### src/rtl/mem_wait_defs.v
// Shared state and region codes for the wait-state generator and the bus monitor.
// Latency: n/a (text macros only).
// Backpressure: n/a.
`ifndef MEM_WAIT_DEFS_V
`define MEM_WAIT_DEFS_V

`define MWG_ST_IDLE 2'd0
`define MWG_ST_WAIT 2'd1
`define MWG_ST_HOLD 2'd2
`define MWG_ST_ERR  2'd3

`define MWG_RG_RAM  2'b00
`define MWG_RG_ROM  2'b01
`define MWG_RG_IO   2'b10
`define MWG_RG_UNM  2'b11

`endif

### src/rtl/mem_wait_gen_pkg.sv
// Types and helpers for mem_wait_gen; codes come from the shared mem_wait_defs.v.
// Latency: n/a (package).
// Backpressure: n/a.
`include "mem_wait_defs.v"

package mem_wait_gen_pkg;

  typedef enum logic [1:0] {
    ST_IDLE = `MWG_ST_IDLE,
    ST_WAIT = `MWG_ST_WAIT,
    ST_HOLD = `MWG_ST_HOLD,
    ST_ERR  = `MWG_ST_ERR
  } state_t;

  typedef enum logic [1:0] {
    RG_RAM = `MWG_RG_RAM,
    RG_ROM = `MWG_RG_ROM,
    RG_IO  = `MWG_RG_IO,
    RG_UNM = `MWG_RG_UNM
  } region_t;

  // Wait-cycle count for a decoded region.
  function automatic int ws_sel(region_t r, int ram, int rom, int io, int unm);
    case (r)
      RG_RAM:  return ram;
      RG_ROM:  return rom;
      RG_IO:   return io;
      default: return unm;
    endcase
  endfunction

endpackage

### src/rtl/mem_wait_gen_if.sv
// Processor-side bus strobes and wait/status lines of the wait-state generator.
// Latency: n/a (wiring only).
// Backpressure: nws low stalls the processor; nws_ext lets slow slaves add stalls.
interface mem_wait_gen_if;
  logic       nmem;
  logic       nio;
  logic       nr;
  logic       nw;
  logic [1:0] ab_hi;
  logic       nws_ext;
  logic       nws;
  logic       busy;
  logic [1:0] region;
  logic       nberr;

  modport master (
    output nmem, nio, nr, nw, ab_hi, nws_ext,
    input  nws, busy, region, nberr
  );

  modport slave (
    input  nmem, nio, nr, nw, ab_hi, nws_ext,
    output nws, busy, region, nberr
  );
endinterface

### src/rtl/mem_wait_gen_ws_counter.sv
// Loadable down-counter that saturates at zero (never wraps).
// Latency: load/decrement visible one clk1 edge later.
// Backpressure: none; load has priority over decrement.
module ws_counter #(
  parameter int CNT_W = 4
) (
  input  logic             clk1,
  input  logic             nreset,
  input  logic             i_load,
  input  logic [CNT_W-1:0] i_load_val,
  input  logic             i_dec,
  output logic [CNT_W-1:0] o_cnt,
  output logic             o_zero
);

  logic [CNT_W-1:0] r_cnt;

  // Load wins; decrement is gated at zero so the count cannot wrap.
  always_ff @(posedge clk1 or negedge nreset) begin
    if (!nreset) begin
      r_cnt <= '0;
    end else if (i_load) begin
      r_cnt <= i_load_val;
    end else if (i_dec && (r_cnt != '0)) begin
      r_cnt <= r_cnt - 1'b1;
    end
  end

  assign o_cnt  = r_cnt;
  assign o_zero = (r_cnt == '0);

endmodule

### src/rtl/mem_wait_gen.sv
// Bus-cycle wait-state generator: per-region wait cycles on nws, merged with slave waits.
// Latency: nws drops the edge after a request starts; nws_ext reaches nws combinationally.
// Backpressure: MEM_WAIT_GEN_WATCHDOG_EN adds an abort (nberr) after TIMEOUT ext-wait edges.
module mem_wait_gen
  import mem_wait_gen_pkg::*;
#(
  parameter int RAM_WS = 1,
  parameter int ROM_WS = 2,
  parameter int IO_WS  = 3,
  parameter int UNM_WS = 0,
  parameter int CNT_W  = 4
`ifdef MEM_WAIT_GEN_WATCHDOG_EN
  , parameter int TIMEOUT = 15
`endif
) (
  input  logic          clk1,
  input  logic          nreset,
  mem_wait_gen_if.slave bus
);

  localparam logic [CNT_W-1:0] C_ONE = CNT_W'(1);

  state_t           r_state, w_state_nxt;
  region_t          r_region, w_region_nxt, w_region_dec;
  logic             r_req_q;
  logic             r_nws_i, w_nws_nxt;
  logic             w_req, w_start;
  logic [CNT_W-1:0] w_ws;
  logic             w_cnt_load, w_cnt_dec, w_cnt_zero;
  logic [CNT_W-1:0] w_cnt_val, w_cnt;
  logic             w_nberr_nxt;
  logic             w_timeout;

  assign w_req   = (!bus.nmem || !bus.nio) && (!bus.nr || !bus.nw);
  assign w_start = w_req && !r_req_q;

  // Region decode: any I/O strobe wins over memory space and address.
  always_comb begin
    w_region_dec = RG_RAM;
    if (!bus.nio)           w_region_dec = RG_IO;
    else if (bus.ab_hi[0])  w_region_dec = RG_UNM;
    else if (bus.ab_hi[1])  w_region_dec = RG_ROM;
    else                    w_region_dec = RG_RAM;
  end

  assign w_ws = CNT_W'(ws_sel(w_region_dec, RAM_WS, ROM_WS, IO_WS, UNM_WS));

  ws_counter #(.CNT_W(CNT_W)) u_cnt (
    .clk1       (clk1),
    .nreset     (nreset),
    .i_load     (w_cnt_load),
    .i_load_val (w_cnt_val),
    .i_dec      (w_cnt_dec),
    .o_cnt      (w_cnt),
    .o_zero     (w_cnt_zero)
  );

`ifdef MEM_WAIT_GEN_WATCHDOG_EN
  logic             w_tload, w_tdec, w_tzero;
  logic [CNT_W-1:0] w_tcnt;
  logic             r_nberr;

  // Watchdog counts down from TIMEOUT on every ext-wait edge of an active cycle.
  assign w_tload   = (r_state == ST_IDLE) || (r_state == ST_ERR) || bus.nws_ext;
  assign w_tdec    = ((r_state == ST_WAIT) || (r_state == ST_HOLD)) && !bus.nws_ext && !w_tzero;
  assign w_timeout = w_tdec && (w_tcnt == C_ONE);

  ws_counter #(.CNT_W(CNT_W)) u_tcnt (
    .clk1       (clk1),
    .nreset     (nreset),
    .i_load     (w_tload),
    .i_load_val (CNT_W'(TIMEOUT)),
    .i_dec      (w_tdec),
    .o_cnt      (w_tcnt),
    .o_zero     (w_tzero)
  );

  // One-cycle bus-error pulse on the edge the watchdog expires.
  always_ff @(posedge clk1 or negedge nreset) begin
    if (!nreset) r_nberr <= 1'b1;
    else         r_nberr <= w_nberr_nxt;
  end

  assign bus.nberr = r_nberr;
  assign bus.nws   = r_nws_i && (bus.nws_ext || (r_state == ST_ERR));
`else
  assign w_timeout = 1'b0;
  assign bus.nberr = 1'b1;
  assign bus.nws   = r_nws_i && bus.nws_ext;
`endif

  // Next-state logic: start classification, wait countdown, hold, abort.
  always_comb begin
    w_state_nxt  = r_state;
    w_region_nxt = r_region;
    w_nws_nxt    = r_nws_i;
    w_cnt_load   = 1'b0;
    w_cnt_val    = '0;
    w_cnt_dec    = 1'b0;
    w_nberr_nxt  = 1'b1;
    case (r_state)
      ST_IDLE: begin
        if (w_start) begin
          w_region_nxt = w_region_dec;
          if (w_ws != '0) begin
            w_cnt_load  = 1'b1;
            w_cnt_val   = w_ws;
            w_nws_nxt   = 1'b0;
            w_state_nxt = ST_WAIT;
          end else begin
            w_state_nxt = ST_HOLD;
          end
        end
      end
      ST_WAIT: begin
        if (!w_req) begin
          w_nws_nxt   = 1'b1;
          w_cnt_load  = 1'b1;
          w_state_nxt = ST_IDLE;
        end else if (w_timeout) begin
          w_nws_nxt   = 1'b1;
          w_cnt_load  = 1'b1;
          w_nberr_nxt = 1'b0;
          w_state_nxt = ST_ERR;
        end else begin
          w_cnt_dec = 1'b1;
          if ((w_cnt == C_ONE) || w_cnt_zero) begin
            w_nws_nxt   = 1'b1;
            w_state_nxt = ST_HOLD;
          end
        end
      end
      ST_HOLD: begin
        if (!w_req) begin
          w_state_nxt = ST_IDLE;
        end else if (w_timeout) begin
          w_nberr_nxt = 1'b0;
          w_state_nxt = ST_ERR;
        end
      end
`ifdef MEM_WAIT_GEN_WATCHDOG_EN
      ST_ERR: begin
        if (!w_req) w_state_nxt = ST_IDLE;
      end
`endif
      default: begin
        w_nws_nxt   = 1'b1;
        w_state_nxt = ST_IDLE;
      end
    endcase
  end

  // State, region, internal wait and request-edge registers.
  always_ff @(posedge clk1 or negedge nreset) begin
    if (!nreset) begin
      r_state  <= ST_IDLE;
      r_region <= RG_RAM;
      r_nws_i  <= 1'b1;
      r_req_q  <= 1'b0;
    end else begin
      r_state  <= w_state_nxt;
      r_region <= w_region_nxt;
      r_nws_i  <= w_nws_nxt;
      r_req_q  <= w_req;
    end
  end

  assign bus.busy   = (r_state != ST_IDLE);
  assign bus.region = r_region;

endmodule

### src/flat_wrapper.sv
// flat-port wrapper written by rule: the top's interface ports become plain ports
module mem_wait_gen_flat import mem_wait_gen_pkg::*;
#(
  parameter int RAM_WS = 1,
  parameter int ROM_WS = 2,
  parameter int IO_WS  = 3,
  parameter int UNM_WS = 0,
  parameter int CNT_W  = 4

)
  (clk1, nreset, bus_nmem, bus_nio, bus_nr, bus_nw, bus_ab_hi, bus_nws_ext, bus_nws, bus_busy, bus_region, bus_nberr);
  mem_wait_gen_if bus_i ();
  input  logic clk1;
  input  logic nreset;
  input wire logic [$bits(bus_i.nmem)-1:0] bus_nmem;
  input wire logic [$bits(bus_i.nio)-1:0] bus_nio;
  input wire logic [$bits(bus_i.nr)-1:0] bus_nr;
  input wire logic [$bits(bus_i.nw)-1:0] bus_nw;
  input wire logic [$bits(bus_i.ab_hi)-1:0] bus_ab_hi;
  input wire logic [$bits(bus_i.nws_ext)-1:0] bus_nws_ext;
  output wire logic [$bits(bus_i.nws)-1:0] bus_nws;
  output wire logic [$bits(bus_i.busy)-1:0] bus_busy;
  output wire logic [$bits(bus_i.region)-1:0] bus_region;
  output wire logic [$bits(bus_i.nberr)-1:0] bus_nberr;
  assign bus_i.nmem = bus_nmem;
  assign bus_i.nio = bus_nio;
  assign bus_i.nr = bus_nr;
  assign bus_i.nw = bus_nw;
  assign bus_i.ab_hi = bus_ab_hi;
  assign bus_i.nws_ext = bus_nws_ext;
  assign bus_nws = bus_i.nws;
  assign bus_busy = bus_i.busy;
  assign bus_region = bus_i.region;
  assign bus_nberr = bus_i.nberr;
  mem_wait_gen #(.RAM_WS(RAM_WS), .ROM_WS(ROM_WS), .IO_WS(IO_WS), .UNM_WS(UNM_WS), .CNT_W(CNT_W)) u_core (.clk1(clk1), .nreset(nreset), .bus(bus_i));
endmodule
### config.mk
export PLATFORM = ihp-sg13g2
export DESIGN_NAME = mem_wait_gen_flat
export DESIGN_NICKNAME = d
export VERILOG_FILES = /design/src/rtl/mem_wait_gen_pkg.sv /design/src/rtl/mem_wait_gen_if.sv /design/src/rtl/mem_wait_gen_ws_counter.sv /design/src/rtl/mem_wait_gen.sv /design/src/flat_wrapper.sv
export VERILOG_INCLUDE_DIRS = /design/src /design/src/rtl
export SDC_FILE = /design/constraint.sdc
export NUM_CORES = 1
export LEC_CHECK = 0
export BUFFER_PORTS_ARGS = -buffer_cell sg13g2_buf_2
export CORE_AREA = 20 20 83 86
export CTS_CLUSTER_SIZE = 4
export DETAILED_ROUTE_END_ITERATION = 10
export DIE_AREA = 0 0 103 106
export GPL_TIMING_DRIVEN = 0
export PLACE_DENSITY = 0.51
export SLEW_MARGIN = 20
export SYNTH_ARGS = -nofsm -noshare
export SYNTH_HDL_FRONTEND = slang
export SYNTH_HIERARCHICAL = 1
export SYNTH_SLANG_ARGS = --single-unit
### constraint.sdc
create_clock -name clk1 -period 2.5 [get_ports clk1]
set_clock_uncertainty 0.1 [all_clocks]
set_input_delay 0.125 -clock clk1 [delete_from_list [all_inputs] [get_ports clk1]]
set_output_delay 0.125 -clock clk1 [all_outputs]
set_load 0.01 [all_outputs]
Word level (Yosys, flattened, before mapping)

Index checks and enable logic that the tools add are counted.

Reductions and logical operators: 22
Bitwise logic cells: 1
Add/sub/neg operators: 1
Eq/ne operators: 9
Muxes and demuxes: 26

Operators with widths:

| operator                                              | number |
|---|---|
| two-way mux 2 bit                                     | 8 |
| two-way mux 4 bit                                     | 4 |
| case mux 2 bit (3 select lines)                       | 2 |
| two-way mux 1 bit                                     | 10 |
| nonzero test 4 bit                                    | 2 |
| zero test 1 bit                                       | 5 |
| == test 2 x 1 -> 1 bit, second input constant         | 2 |
| == test 2 bit, second input constant                  | 2 |
| == test 4 x 1 -> 1 bit, second input constant         | 1 |
| logical AND 1 bit                                     | 4 |
| zero test 2 bit                                       | 2 |
| zero test 4 bit                                       | 1 |
| inequality test 2 x 1 -> 1 bit, second input constant | 2 |
| AND reduction 4 bit                                   | 1 |
| nonzero test 2 bit                                    | 2 |
| subtractor 4 x 1 -> 4 bit, second input constant      | 1 |
| logical OR 1 bit                                      | 3 |
| inequality test 3 bit, second input constant          | 1 |
| case mux 1 bit (3 select lines)                       | 1 |
| AND reduction 3 bit                                   | 1 |
| inequality test 2 bit, second input constant          | 1 |
| case mux 1 bit (2 select lines)                       | 1 |
| AND reduction 2 bit                                   | 1 |
| inverter 1 bit                                        | 1 |

Word-level logic and storage cells: 64
Flip-flop bits (word level): 10

Depth between registers and ports, before layout

Gate-level depths: netlist of the first run.

Word-level depth: 10
Gate-level depth with buffers: 6
Gate-level depth less buffers: 6

Cells and area by module

The synthesis of the first run kept the hierarchy.

By module, submodules not included:

| module       | area each (um^2) | cells an instance | times used |
|---|---|---|---|
| mem_wait_gen | 582.4            | 40                | 1 |
| ws_counter   | 402.8            | 24                | 1 |

Worst setup path after synthesis of the first run

OpenSTA, ideal clock, no wires.

Path kind: register to register
Start: register u_core.r_state[0]
End: register u_core.u_cnt.r_cnt[0] (netlist: u_core/u_cnt/o_cnt[0])
Arrival: 0.895 ns
Cell stages (with the launch flop): 5
Required time: 2.278 ns
Setup slack: 1.383 ns
Cell sequence: dfrbpq_1 nor2_1 nand4_1 nand2_1 mux2_1

Elaborated cells on any way between the ends: 8
Those cells by class: 1 x eq/ne; 4 x mux; 3 x reduce/logical

RTL lines:

| element                                                          | line                          | text |
|---|---|---|
| from (decl)                                                      | mem_wait_gen.sv:23            | `state_t r_state, w_state_nxt;` |
| from (signal assigned)                                           | mem_wait_gen.sv:161           | `r_state <= w_state_nxt;` |
| == test 2 x 1 -> 1 bit / zero test 2 bit (equally long branches) | mem_wait_gen.sv:101           | `case (r_state)` |
| case mux 1 bit (2 select lines) (*)                              | mem_wait_gen.sv:101           |  |
| net u_core.w_cnt_load                                            | mem_wait_gen.sv:29            | `logic w_cnt_load, w_cnt_dec, w_cnt_zero;` |
| two-way mux 4 bit / nonzero test 2 bit (equally long branches)   | -                             |  |
| to (signal assigned)                                             | mem_wait_gen_ws_counter.sv:23 | `r_cnt <= i_load_val;` |
| to (signal assigned)                                             | mem_wait_gen_ws_counter.sv:25 | `r_cnt <= r_cnt - 1'b1;` |
| to (decl)                                                        | mem_wait_gen_ws_counter.sv:16 | `logic [CNT_W-1:0] r_cnt;` |

The timed path passes the listed nets; every way through them passes the cells marked *.
A chain may end at the register's enable or synchronous reset.

Worst setup path in the final report of the first run

Start: register u_core.r_state[0]
End: register u_core.u_cnt.r_cnt[2] (netlist: u_core/u_cnt/o_cnt[2])

Same word-level chain as after synthesis.

==> results of run 1 <==
## per-stage QoR
step	total power [µW]	setup slack, ps	area [µm²]	util (%)
after global placement	483.4	1072	1101	29.18
after detailed placement	488.1	1044	1109	29.38
after CTS	542.0	1114	1136	30.10
after floorplan	434.3	1383	992.5	-
after global routing	570.2	932.5	1136	30.10
final	537.8	1125	1136	30.10
## worst paths after layout
check / start / depth (start not counted) / to
worst max-delay path: u_core/r_state[0] / 6 / u_core/u_cnt/o_cnt[2]
worst min-delay path: nreset / 1 / u_core/u_cnt/o_cnt[3]
worst max register to register: u_core/r_state[0] / 6 / u_core/u_cnt/o_cnt[2]
worst min register to register: u_core/bus.region[0] / 2 / u_core/bus.region[0]
max in group asynchronous: nreset / 2 / u_core/r_nws_i
min in group clk1: bus_ab_hi[1] / 3 / u_core/bus.region[0]
## final cells by class
class / count / area, µm²
inverter: 5 / 27.22
timing repair buffer: 13 / 116.1
clock buffer: 3 / 27.22
multi-input combinational: 46 / 446.3
sequential: 10 / 489.9
buffer: 1 / 7.258
fill: 265 / 2638
tie: 3 / 21.77
## synth_stat cells
| cell type | number |
|---|---|
| a21oi_1 | 4 |
| mux2_1 | 1 |
| buf_1 | 1 |
| o21ai_1 | 5 |
| and2_1 | 1 |
| nand4_1 | 2 |
| tiehi | 1 |
| or3_2 | 1 |
| nand2_1 | 8 |
| nor2b_1 | 5 |
| nand2b_1 | 4 |
| nor3_1 | 1 |
| nor4_2 | 1 |
| nand3_1 | 4 |
| inv_1 | 5 |
| and4_1 | 1 |
| a21oi_2 | 1 |
| dfrbpq_1 | 10 |
| nand2b_2 | 1 |
| a22oi_1 | 2 |
| nor2_1 | 4 |
| tielo | 1 |
## state kept, by name (all words and copies together), names as in the netlist
signal / cells
u_core/u_cnt/o_cnt: 4
u_core/r_nws_i: 1
u_core/r_state: 2
u_core/r_req_q: 1
u_core/bus.region: 2
## where the power goes
part | switching, µW | internal [µW]
clock | 30.4 | 23.8
combinational | 73.1 | 72.4
sequential | 37.2 | 301
## kinds of logic (layout without fill, tap and decap cells)
kind of cell / Yosys count / after routing / share of synthesized area [%]
AOI/OAI and AO/OA: 12 / 12 / 11.96
buffers and inverters: 6 / 22 / 3.499
DFF: 10 / 10 / 49.73
muxes: 1 / 1 / 1.842
other: 2 / 3 / 1.473
and+or+nand+nor: 33 / 33 / 31.49
## routing by layer
layer | GRT usage [%] | wire length [µm]
Metal2 | 5.701 | 910
Metal3 | 4.411 | 816
Metal4 | 0 | 0
Metal5 | 0 | 0
==> summary.md, run 1 <==
| Metric | Value |
|---|---|
| Routed Antenna Nets | 0 |
| Max Fanout on Critical Path | 8 |
| Drt first-iter violations | 31 |
| # IOs | 14 |
| Relative slew slack | between 80% and 90% |
| Post-synthesis register bit count | 10 |
| Post-Syn Area | between 900 and 1000 µm² |
| Worst path buffer plus inverter count | 0 |
| Drt via density | between 5 and 6 |
| CTS tree | done |
| Core ar. | 3774 µm² |
| Peak VDD IR | 2.758 mV |
| Critical path arrival | 1310 ps |
| Remaining DRCs | 0 |
| Syn Inst Count | 64 |
| # Post-CTS Setup Buffers | 0 |
| DRT Wirelength | 1726 µm |
| CTS Root Cell | buf_2 |
| Largest area contributor in the netlist | dfrbpq_1 |
| Final nets | 92 |
| Final setup vio count | 0 |
| Initial antenna violation count | 0 |
| Antenna cells | 0 |
| Minimum clock period | approximately 1400 ps |
| Non-Filler Instances | 81 |
| WL/cell | between 20 and 25 µm |
| Port bufs | 12 |
| Worst-path cell chain | nor2_1, nand4_1, nand2_1, nor2_1, nand4_1, nand3_1 |
| Worst-case clock buffer depth | 2 |
| Vias in the first global route | about 480 |
| Crit Path Class | flip-flop to flip-flop |
| Inserted Clock Buffers | 3 |
| Htree depth | 1 |
| Clk pin slew, worst setup/hold paths | ~50 ps |
| Largest net degree at the start of global routing | 9 |
| Post_cts resized | 0 |
| Outcome | finished clean |
| Gr usage total | 2.485% |
| Share of cells above drive strength 1 | 23.46% |
| P_leak | roughly 0.17 µW |
| Netlist cell types | 22 |
| Startpoint types | flip-flop |
| Hold-fix buffers at CTS | 0 |
| TAP cells | 0 |
| Required time of the critical path | around 2400 ps |
| Worst-margin pin slew | 326.3 ps |
| Worst Hold Class | input port to asynchronous set/reset pin |
| Syn avg cell area | between 15 and 20 µm² |
| Synthesis warning total | 5 |
| Area contributors post-synth | dfrbpq_1 50%, nand2_1 5.9%, nor2b_1 4.6% |
| Most common cell after layout, fill and taps aside | buf_2 |
| Total of max-cap violations | 0 |
| CTS Sinks | 10 |
| Crit-path leading delay family | simple AND/OR/NAND/NOR gates |
| Synth top area share | 49.73% |
| Most frequent cells in the layout | 15 x buf_2, 10 x dfrbpq_1, 8 x nand2_1 |
| Slew Limit Fails | 0 |
| Max-fanout violation count | 0 |
| Period Utilization, post-route | about 55% |
| First-pass GRT wire length | roughly 2800 µm |
| Die ar. | between 10000 and 15000 µm² |
| Worst skew pair latency | roughly 160 ps |
| Unrepaired setup endpoints after global routing | false |
| R2r setup slk | 1130 ps |
| Setup tns final | 0 ps |
| Crit. End Element | flip-flop |
| Register area share after synthesis | about half |
| First-pass iteration count of the detailed router | 2 |
| Master of the slowest instance on the critical path | nand4_1 |
| Initial core utilization | 26.11% |
| Hold_ws | 60.16 ps |
| P per Cell Area | 473.5 nW/µm² |
| DP Cell Count | 78 |
| Gr ovfl total | 0 |
| Syn-to-layout area delta | 15.29% |
| CP max stage delay | approximately 330 ps |
| Standard-cell row count | 16 |
| Fmax | 0.7274 GHz |
| Final Hold Vio Count | 0 |
| Detail Placement HPWL | around 1400 µm |
| Die H | 106 µm |
| GPL Wtd Cong | 0.5017 |
| Via count | approximately 450 |
| Die width | 103 µm |
No activity file was read; power rests on OpenSTA's default activity.
==> run 2, diff against run 1 <==
ABC_AREA = 1   (was unset)
PLACE_DENSITY = 0.56   (was 0.51)
clock period = 1.15 ns   (was 2.5 ns; I/O delays follow)
==> run 2 against run 1 <==
  * Die area stayed put
  * Sequential cell count stayed put
  * Final cell count rose by 42%
  * Sequential power is 120% higher
  * Hold slack worse by 35 ps
  * Routed wire length increased by 20%
  * Power rose to 2.6 times the previous value
  * Critical path type unchanged
  * Largest cell class is now multi-input combinational cells
  * Largest power group unchanged
==> summary.md, run 2 <==
| Metric | Value |
|---|---|
| Antenna cells | 0 (unchanged) |
| Detail Placement HPWL | 1565 µm (was 1414 µm) |
| Area contributors post-synth | dfrbpq_1 44%, nand2_1 13%, nand3_1 6.5% (was dfrbpq_1 50%, nand2_1 5.9%, nor2b_1 4.6%) |
| Inserted Clock Buffers | 3 (unchanged) |
| CP max stage delay | 200 ps (was 330 ps) |
| Worst path buffer plus inverter count | 3 (was 0) |
| Clk pwr share | 9.2% (was 10.1%) |
| Worst Hold Class | input port to flip-flop (was input port to asynchronous set/reset pin) |
| P per Cell Area | 997.0 nW/µm² (was 473.5 nW/µm²) |
| Crit-path leading delay family | simple AND/OR/NAND/NOR gates (unchanged) |
| Most common cell after layout, fill and taps aside | nand2_1 (was buf_2) |
| Most frequent cells in the layout | 18 x nand2_1, 16 x buf_2, 12 x inv_1 (was 15 x buf_2, 10 x dfrbpq_1, 8 x nand2_1) |
| Worst skew pair latency | 160 ps (about the same) |
| Total of max-cap violations | 0 (unchanged) |
| Drt via density | 5.139 (was 5.494) |
| Post-Syn Area | 1109 µm² (was 985.2 µm²) |
| Register area share after synthesis | 44.19% (was 49.73%) |
| Worst-case clock buffer depth | 2 (unchanged) |
| TAP cells | 0 (unchanged) |
| Syn-to-layout area delta | 25.04% (was 15.29%) |
| CTS tree | done (unchanged) |
| Clk pin slew, worst setup/hold paths | 60 ps (was 50 ps) |
| Final nets | 126 (was 92) |
| Unrepaired setup endpoints after global routing | true (was false) |
| Initial antenna violation count | 0 (unchanged) |
| Port bufs | 12 (unchanged) |
| Most frequent cells after synthesis | 20 x nand2_1, 13 x inv_1, 10 x dfrbpq_1, 8 x nand3_1 (was 10 x dfrbpq_1, 8 x nand2_1, 5 x inv_1, 5 x nor2b_1, 5 x o21ai_1) |
| CTS Root Cell | buf_2 (unchanged) |
| Final setup vio count | 0 (unchanged) |
| Period Utilization, post-route | 97.20% (was 54.99%) |
| Max Fanout on Critical Path | 4 (was 8) |
| Crit. End Element | flip-flop (unchanged) |
| Largest net degree at the start of global routing | 9 (unchanged) |
| Worst-path cell chain | nor2_2, inv_2, nor2_2, nand2_2, o21ai_1, inv_2, buf_4, nand2_2, nand2_1, nand2_1 (was nor2_1, nand4_1, nand2_1, nor2_1, nand4_1, nand3_1) |
| Post-synthesis register bit count | 10 (unchanged) |
| Standard-cell row count | 16 (unchanged) |
| # IOs | 14 (unchanged) |
| Synthesis warning total | 5 (unchanged) |
| Final Hold Vio Count | 0 (unchanged) |
| Routed Antenna Nets | 0 (unchanged) |
| Share of cells above drive strength 1 | 26.96% (was 23.46%) |
| Die width | 103 µm (unchanged) |
| CTS Sinks | 10 (unchanged) |
| Fill count | 248 (was 265) |
| Post-place setup slack | -177.2 ps (was 1044 ps) |
| Pint | 946.7 µW (was 397.0 µW) |
| Primary FF master, synth | dfrbpq_1 (unchanged) |
| Syn avg cell area | 12.74 µm² (was 15.39 µm²) |
| Core ar. | 3774 µm² (unchanged) |
| Drt first-iter violations | 41 (was 31) |
| Switching power total | 435.2 µW (was 140.7 µW) |
| Initial core utilization | 29.37% (was 26.11%) |
| WL/cell | 17.97 µm (was 21.31 µm) |
| Minimum clock period | 1118 ps (was 1375 ps) |
| Fmax | 0.8946 GHz (was 0.7274 GHz) |
| First-pass iteration count of the detailed router | 4 (was 2) |
| Max-fanout violation count | 0 (unchanged) |
| Worst setup margin | 32.24 ps (was 1125 ps) |
| Htree depth | 1 (unchanged) |
| First-pass GRT wire length | 3355 µm (was 2779 µm) |
| Gr usage total | 2.880% (was 2.485%) |
| Worst-margin pin slew | 244.1 ps (was 326.3 ps) |
| Gr ovfl total | 0 (unchanged) |
| Required time of the critical path | 1100 ps (was 2440 ps) |
| Startpoint types | flip-flop (unchanged) |
| P_leak | 0.1558 µW (was 0.1672 µW) |
| GPL Wtd Cong | 0.4732 (was 0.5017) |
| Flop pwr share | 53.2% (was 62.8%) |
| Relative slew slack | 90.26% (was 86.99%) |
| Vias in the first global route | 573 (was 476) |
| Peak VDD IR | 6.152 mV (was 2.758 mV) |
| Gate power share | 37.5% (was 27.1%) |
| Synth top area share | 44.19% (was 49.73%) |
| Netlist cell types | 17 (was 22) |
| Critical path arrival | 1070 ps (was 1310 ps) |
| Core Util, Final | 36.73% (was 30.10%) |
| Remaining DRCs | 0 (unchanged) |
| Largest area contributor in the netlist | dfrbpq_1 (unchanged) |
| Number of flip-flops in the largest register | 4 (unchanged) |
| Outcome | finished clean (unchanged) |
| Via count | 591 (was 445) |
| Most common cell in the netlist | nand2_1 (was dfrbpq_1) |
| Syn Inst Count | 87 (was 64) |
| Crit Path Class | flip-flop to flip-flop (unchanged) |
| Die ar. | 10920 µm² (unchanged) |
| Net Sw Frac | 31.49% (was 26.15%) |
| Die H | 106 µm (unchanged) |
| DRT Wirelength | 2067 µm (was 1726 µm) |
| Slew Limit Fails | 0 (unchanged) |
| Master of the slowest instance on the critical path | dfrbpq_1 (was nand4_1) |
==> run 2: cell count changes in the layout (fill, tap and decap cells not counted), sizes merged, moves of 4 or more <==
cell / delta
nand2: +17
buf: +8
inv: +9
nand3: +4
nor2: +6
==> run 2: logic make-up (layout without fill, tap and decap cells) <==
logic type / after synthesis / count (layout) / share of synthesized area [%]
flops: 10 / 10 / 44.19
compound gates: 12 / 12 / 10.31
other cells: 2 / 3 / 1.309
buf+inv: 15 / 42 / 7.692
simple gates: 48 / 48 / 36.50
==> run 2: final cells by class <==
type                       instances  area (µm²)  share of cell area, %
buffer                             1       7.258                 0.5236
clock buffer                       3       27.22                  1.963
inverter                          14       79.83                  5.759
multi-input combinational         60       526.2                  37.96
sequential                        10       491.7                  35.47
tie                                3       21.77                  1.571
timing repair buffer              24       232.2                  16.75
==> run 2: timing repair <==
action / CTS / global route
hold buffers: 3 / 0
endpoints found under the setup margin: 4 / 4
gates resized for setup: 0 / 4
setup buffers: 6 / 2
pin swaps: 2 / 3
endpoints found under the hold margin: 4 / 0
==> run 2: power by group through the flow <==
| stage | sequential [µW] | clock, µW | combinational [µW] |
|---|---|---|---|
| floorplan | 736 | 0 | 331 |
| detailed placement | 742 | 0 | 466 |
| global placement | 740 | 0 | 459 |
| finish | 736 | 128 | 519 |
| global route | 745 | 146 | 591 |
| CTS | 733 | 132 | 505 |
==> run 2: worst reg2reg max path: stages (launching register included) <==
cell      delay (ps)
dfrbpq_1         200
nor2_2            90
inv_2             50
nor2_2            70
nand2_2           60
o21ai_1          100
inv_2            100
buf_4            100
nand2_2           40
nand2_1           50
nand2_1           40
==> run 2: worst paths after layout <==
path	endpoint	start	slack, ps	cells past startpoint
max in group asynchronous	u_core/r_req_q	nreset	300	3
worst min-delay path	u_core/bus.region[0]	bus_nio	20	3
worst max register to register	u_core/u_cnt/o_cnt[1]	u_core/r_state[0]	30	10
min in group asynchronous	u_core/r_state[1]	nreset	340	2
worst min register to register	u_core/r_nws_i	u_core/r_nws_i	190	2
worst max-delay path	u_core/u_cnt/o_cnt[1]	u_core/r_state[0]	30	10
==> run 2: metal layers <==
metal	part of all wire (%)	wire length (µm)	vias to the layer above	track usage [%]
Metal2	56	1149	248	7.080
Metal3	42	875	11	4.773
Metal4	2.0	42	0	0
Metal5	0	0	-	0
Metal1	-	-	332	-
==> run 2: stage by stage <==
stage | total power, µW | instances | hold slack [ps] | cell area, µm² | setup TNS [ps]
after floorplan | 1067 | 88 | 54.51 | 1118 | 0
after global placement | 1199 | 100 | 166.0 | 1227 | -509.3
after detailed placement | 1209 | 101 | 143.1 | 1234 | -460.9
after CTS | 1370 | 113 | 13.68 | 1361 | 0
after global routing | 1482 | 115 | 34.05 | 1386 | -281.7
final | 1382 | 115 | 24.97 | 1386 | 0
==> run 3, diff against run 2 <==
ABC_AREA = 0   (was 1)
PLACE_DENSITY = 0.53   (was 0.56)
REMOVE_ABC_BUFFERS = 1   (was unset)
==> run 3 against run 2 <==
  * Die area unchanged
  * Worst setup slack better by 54 ps
  * Critical path depth down 4
  * Largest power group unchanged
==> summary.md, run 3 (same netlist as run 1, synthesis figures left out) <==
| Metric | Value |
|---|---|
| Max Fanout on Critical Path | 4 (unchanged) |
| Net Sw Frac | 26.41% (was 31.49%) |
| Vias in the first global route | 478 (was 573) |
| Inserted Clock Buffers | 3 (unchanged) |
| Crit. End Element | flip-flop (unchanged) |
| Gate power share | 29.2% (was 37.5%) |
| Final Hold Vio Count | 0 (unchanged) |
| Flop pwr share | 61.0% (was 53.2%) |
| Slew Limit Fails | 0 (unchanged) |
| Minimum clock period | 1064 ps (was 1118 ps) |
| Worst-case clock buffer depth | 2 (unchanged) |
| Initial antenna violation count | 0 (unchanged) |
| Pint | 891.7 µW (was 946.7 µW) |
| Gr usage total | 2.630% (was 2.880%) |
| Total of max-cap violations | 0 (unchanged) |
| Peak VDD IR | 6.762 mV (was 6.152 mV) |
| Required time of the critical path | 1080 ps (was 1100 ps) |
| Max-fanout violation count | 0 (unchanged) |
| Die H | 106 µm (unchanged) |
| Largest net degree at the start of global routing | 9 (unchanged) |
| Die ar. | 10920 µm² (unchanged) |
| WL/cell | 21.24 µm (was 17.97 µm) |
| Period Utilization, post-route | 92.48% (was 97.20%) |
| P per Cell Area | 1012 nW/µm² (was 997.0 nW/µm²) |
| Standard-cell row count | 16 (unchanged) |
| Most common cell after layout, fill and taps aside | buf_2 (was nand2_1) |
| Most frequent cells in the layout | 16 x buf_2, 9 x dfrbpq_1, 7 x nand2_1 (was 18 x nand2_1, 16 x buf_2, 12 x inv_1) |
| Crit Path Class | flip-flop to flip-flop (unchanged) |
| Routed Antenna Nets | 0 (unchanged) |
| Worst-margin pin slew | 238.0 ps (was 244.1 ps) |
| CTS tree | done (unchanged) |
| Worst Setup SP | u_core/r_state[1] (was u_core/r_state[0]) |
| Worst skew pair latency | 160 ps (about the same) |
| Initial core utilization | 26.11% (was 29.37%) |
| GPL Wtd Cong | 0.4642 (was 0.4732) |
| First-pass GRT wire length | 2988 µm (was 3355 µm) |
| First-pass iteration count of the detailed router | 4 (unchanged) |
| Final setup vio count | 0 (unchanged) |
| Core ar. | 3774 µm² (unchanged) |
| Die width | 103 µm (unchanged) |
| Clk pwr share | 9.7% (was 9.2%) |
| Post-place setup slack | -195.9 ps (was -177.2 ps) |
| Drt via density | 5.372 (was 5.139) |
| Syn-to-layout area delta | 21.55% (was 25.04%) |
| Via count | 462 (was 591) |
| Antenna cells | 0 (unchanged) |
| Clk pin slew, worst setup/hold paths | 50 ps (was 60 ps) |
| Worst Hold Class | input port to flip-flop (unchanged) |
| Detail Placement HPWL | 1406 µm (was 1565 µm) |
| Total Power | 1212 µW (was 1382 µW) |
| Fill count | 254 (was 248) |
| # IOs | 14 (unchanged) |
| Htree depth | 1 (unchanged) |
| Hold_sp | bus_ab_hi[1] (was bus_nio) |
| Switching power total | 320.1 µW (was 435.2 µW) |
| CTS Sinks | 10 (unchanged) |
| Share of cells above drive strength 1 | 29.07% (was 26.96%) |
| Worst r2r src | u_core/r_state[1] (was u_core/r_state[0]) |
| Final nets | 97 (was 126) |
| Drt first-iter violations | 25 (was 41) |
| Critical path arrival | 990 ps (was 1070 ps) |
| TAP cells | 0 (unchanged) |
| Gr ovfl total | 0 (unchanged) |
| CTS Root Cell | buf_2 (unchanged) |
| Port bufs | 12 (unchanged) |
| Remaining DRCs | 0 (unchanged) |
| DRT Wirelength | 1827 µm (was 2067 µm) |
| Number of flip-flops in the largest register | 4 (unchanged) |
| Worst setup margin | 86.47 ps (was 32.24 ps) |
| Outcome | finished clean (unchanged) |
| Relative slew slack | 90.51% (was 90.26%) |
| Fmax | 0.9403 GHz (was 0.8946 GHz) |
| P_leak | 0.1666 µW (was 0.1558 µW) |
| Startpoint types | flip-flop (unchanged) |
-- run 3: changes by cell type in the layout (fill, tap and decap cells not counted), sizes merged, moves of 2 or more --
| cell | previous run | this run |
|---|---|---|
| dlygate4sd3 | 3 | 1 |
| buf | 25 | 21 |
| nand2 | 25 | 8 |
| nand3 | 8 | 4 |
| nor2b | 2 | 5 |
| a22oi | 0 | 2 |
| o21ai | 7 | 5 |
| nand4 | 0 | 2 |
| nand2b | 2 | 5 |
| nor2 | 10 | 4 |
| inv | 14 | 5 |
-- run 3: worst paths after layout --
| path | endpoint | slack, ps | depth (start not counted) |
|---|---|---|---|
| worst max-delay path | u_core/u_cnt/o_cnt[1] | 90 | 6 |
| worst min-delay path | u_core/bus.region[0] | 10 | 3 |
| worst max register to register | u_core/u_cnt/o_cnt[1] | 90 | 6 |
| worst min register to register | u_core/bus.region[1] | 200 | 2 |
| max in group asynchronous | u_core/u_cnt/o_cnt[3] | 290 | 3 |
| min in group asynchronous | u_core/r_state[1] | 350 | 2 |
-- run 3: metal layers --
| layer | routed length, µm | part of all wire, % | track usage (%) | vias to the layer above |
|---|---|---|---|---|
| Metal3 | 688 | 38 | 3.588 | 2 |
| Metal1 | - | - | - | 264 |
| Metal2 | 1102 | 60 | 7.540 | 196 |
| Metal4 | 36 | 2.0 | 0 | 0 |
| Metal5 | 0 | 0 | 0 | - |
-- run 3: layout make-up --
| class | instances | area (µm²) | area share, % |
|---|---|---|---|
| sequential | 10 | 491.7 | 41.06 |
| tie | 3 | 21.77 | 1.818 |
| clock buffer | 3 | 27.22 | 2.273 |
| multi-input combinational | 46 | 459.0 | 38.33 |
| inverter | 5 | 27.22 | 2.273 |
| timing repair buffer | 19 | 170.6 | 14.24 |
-- run 3: stage by stage --
step | instances | utilization [%] | hold WS, ps | cell area, µm² | TNS (ps)
after floorplan | 64 | - | 54.51 | 985.2 | 0
after global placement | 76 | 28.99 | 180.0 | 1094 | -604.9
after detailed placement | 77 | 29.18 | 151.4 | 1101 | -667.3
after CTS | 82 | 30.53 | 7.300 | 1152 | 0
after global routing | 86 | 31.73 | 0.7240 | 1198 | -13.70
final | 86 | 31.73 | 12.98 | 1198 | 0
-- run 3: repair_timing --
item | 4_1_cts | 5_1_grt
setup endpoints to repair | 4 | 4
pin swaps | 1 | 2
hold buffers | 1 | 0
gates resized for setup | 0 | 6
hold endpoints to repair | 2 | 0
setup buffers | 1 | 4
-- run 3: power groups by stage --
stage	clock network (µW)	registers, µW	logic (µW)
CTS	126	733	326
detailed placement	0	742	318
global placement	0	737	314
global route	142	753	404
floorplan	0	730	213
finish	118	740	354
-- run 3: critical path, stage by stage (launching register included) --
cell and delay, ps:
dfrbpq_1 210, nor2_2 100, nand4_1 180, buf_2 150, a21oi_1 70, inv_1 40
a22oi_1 80
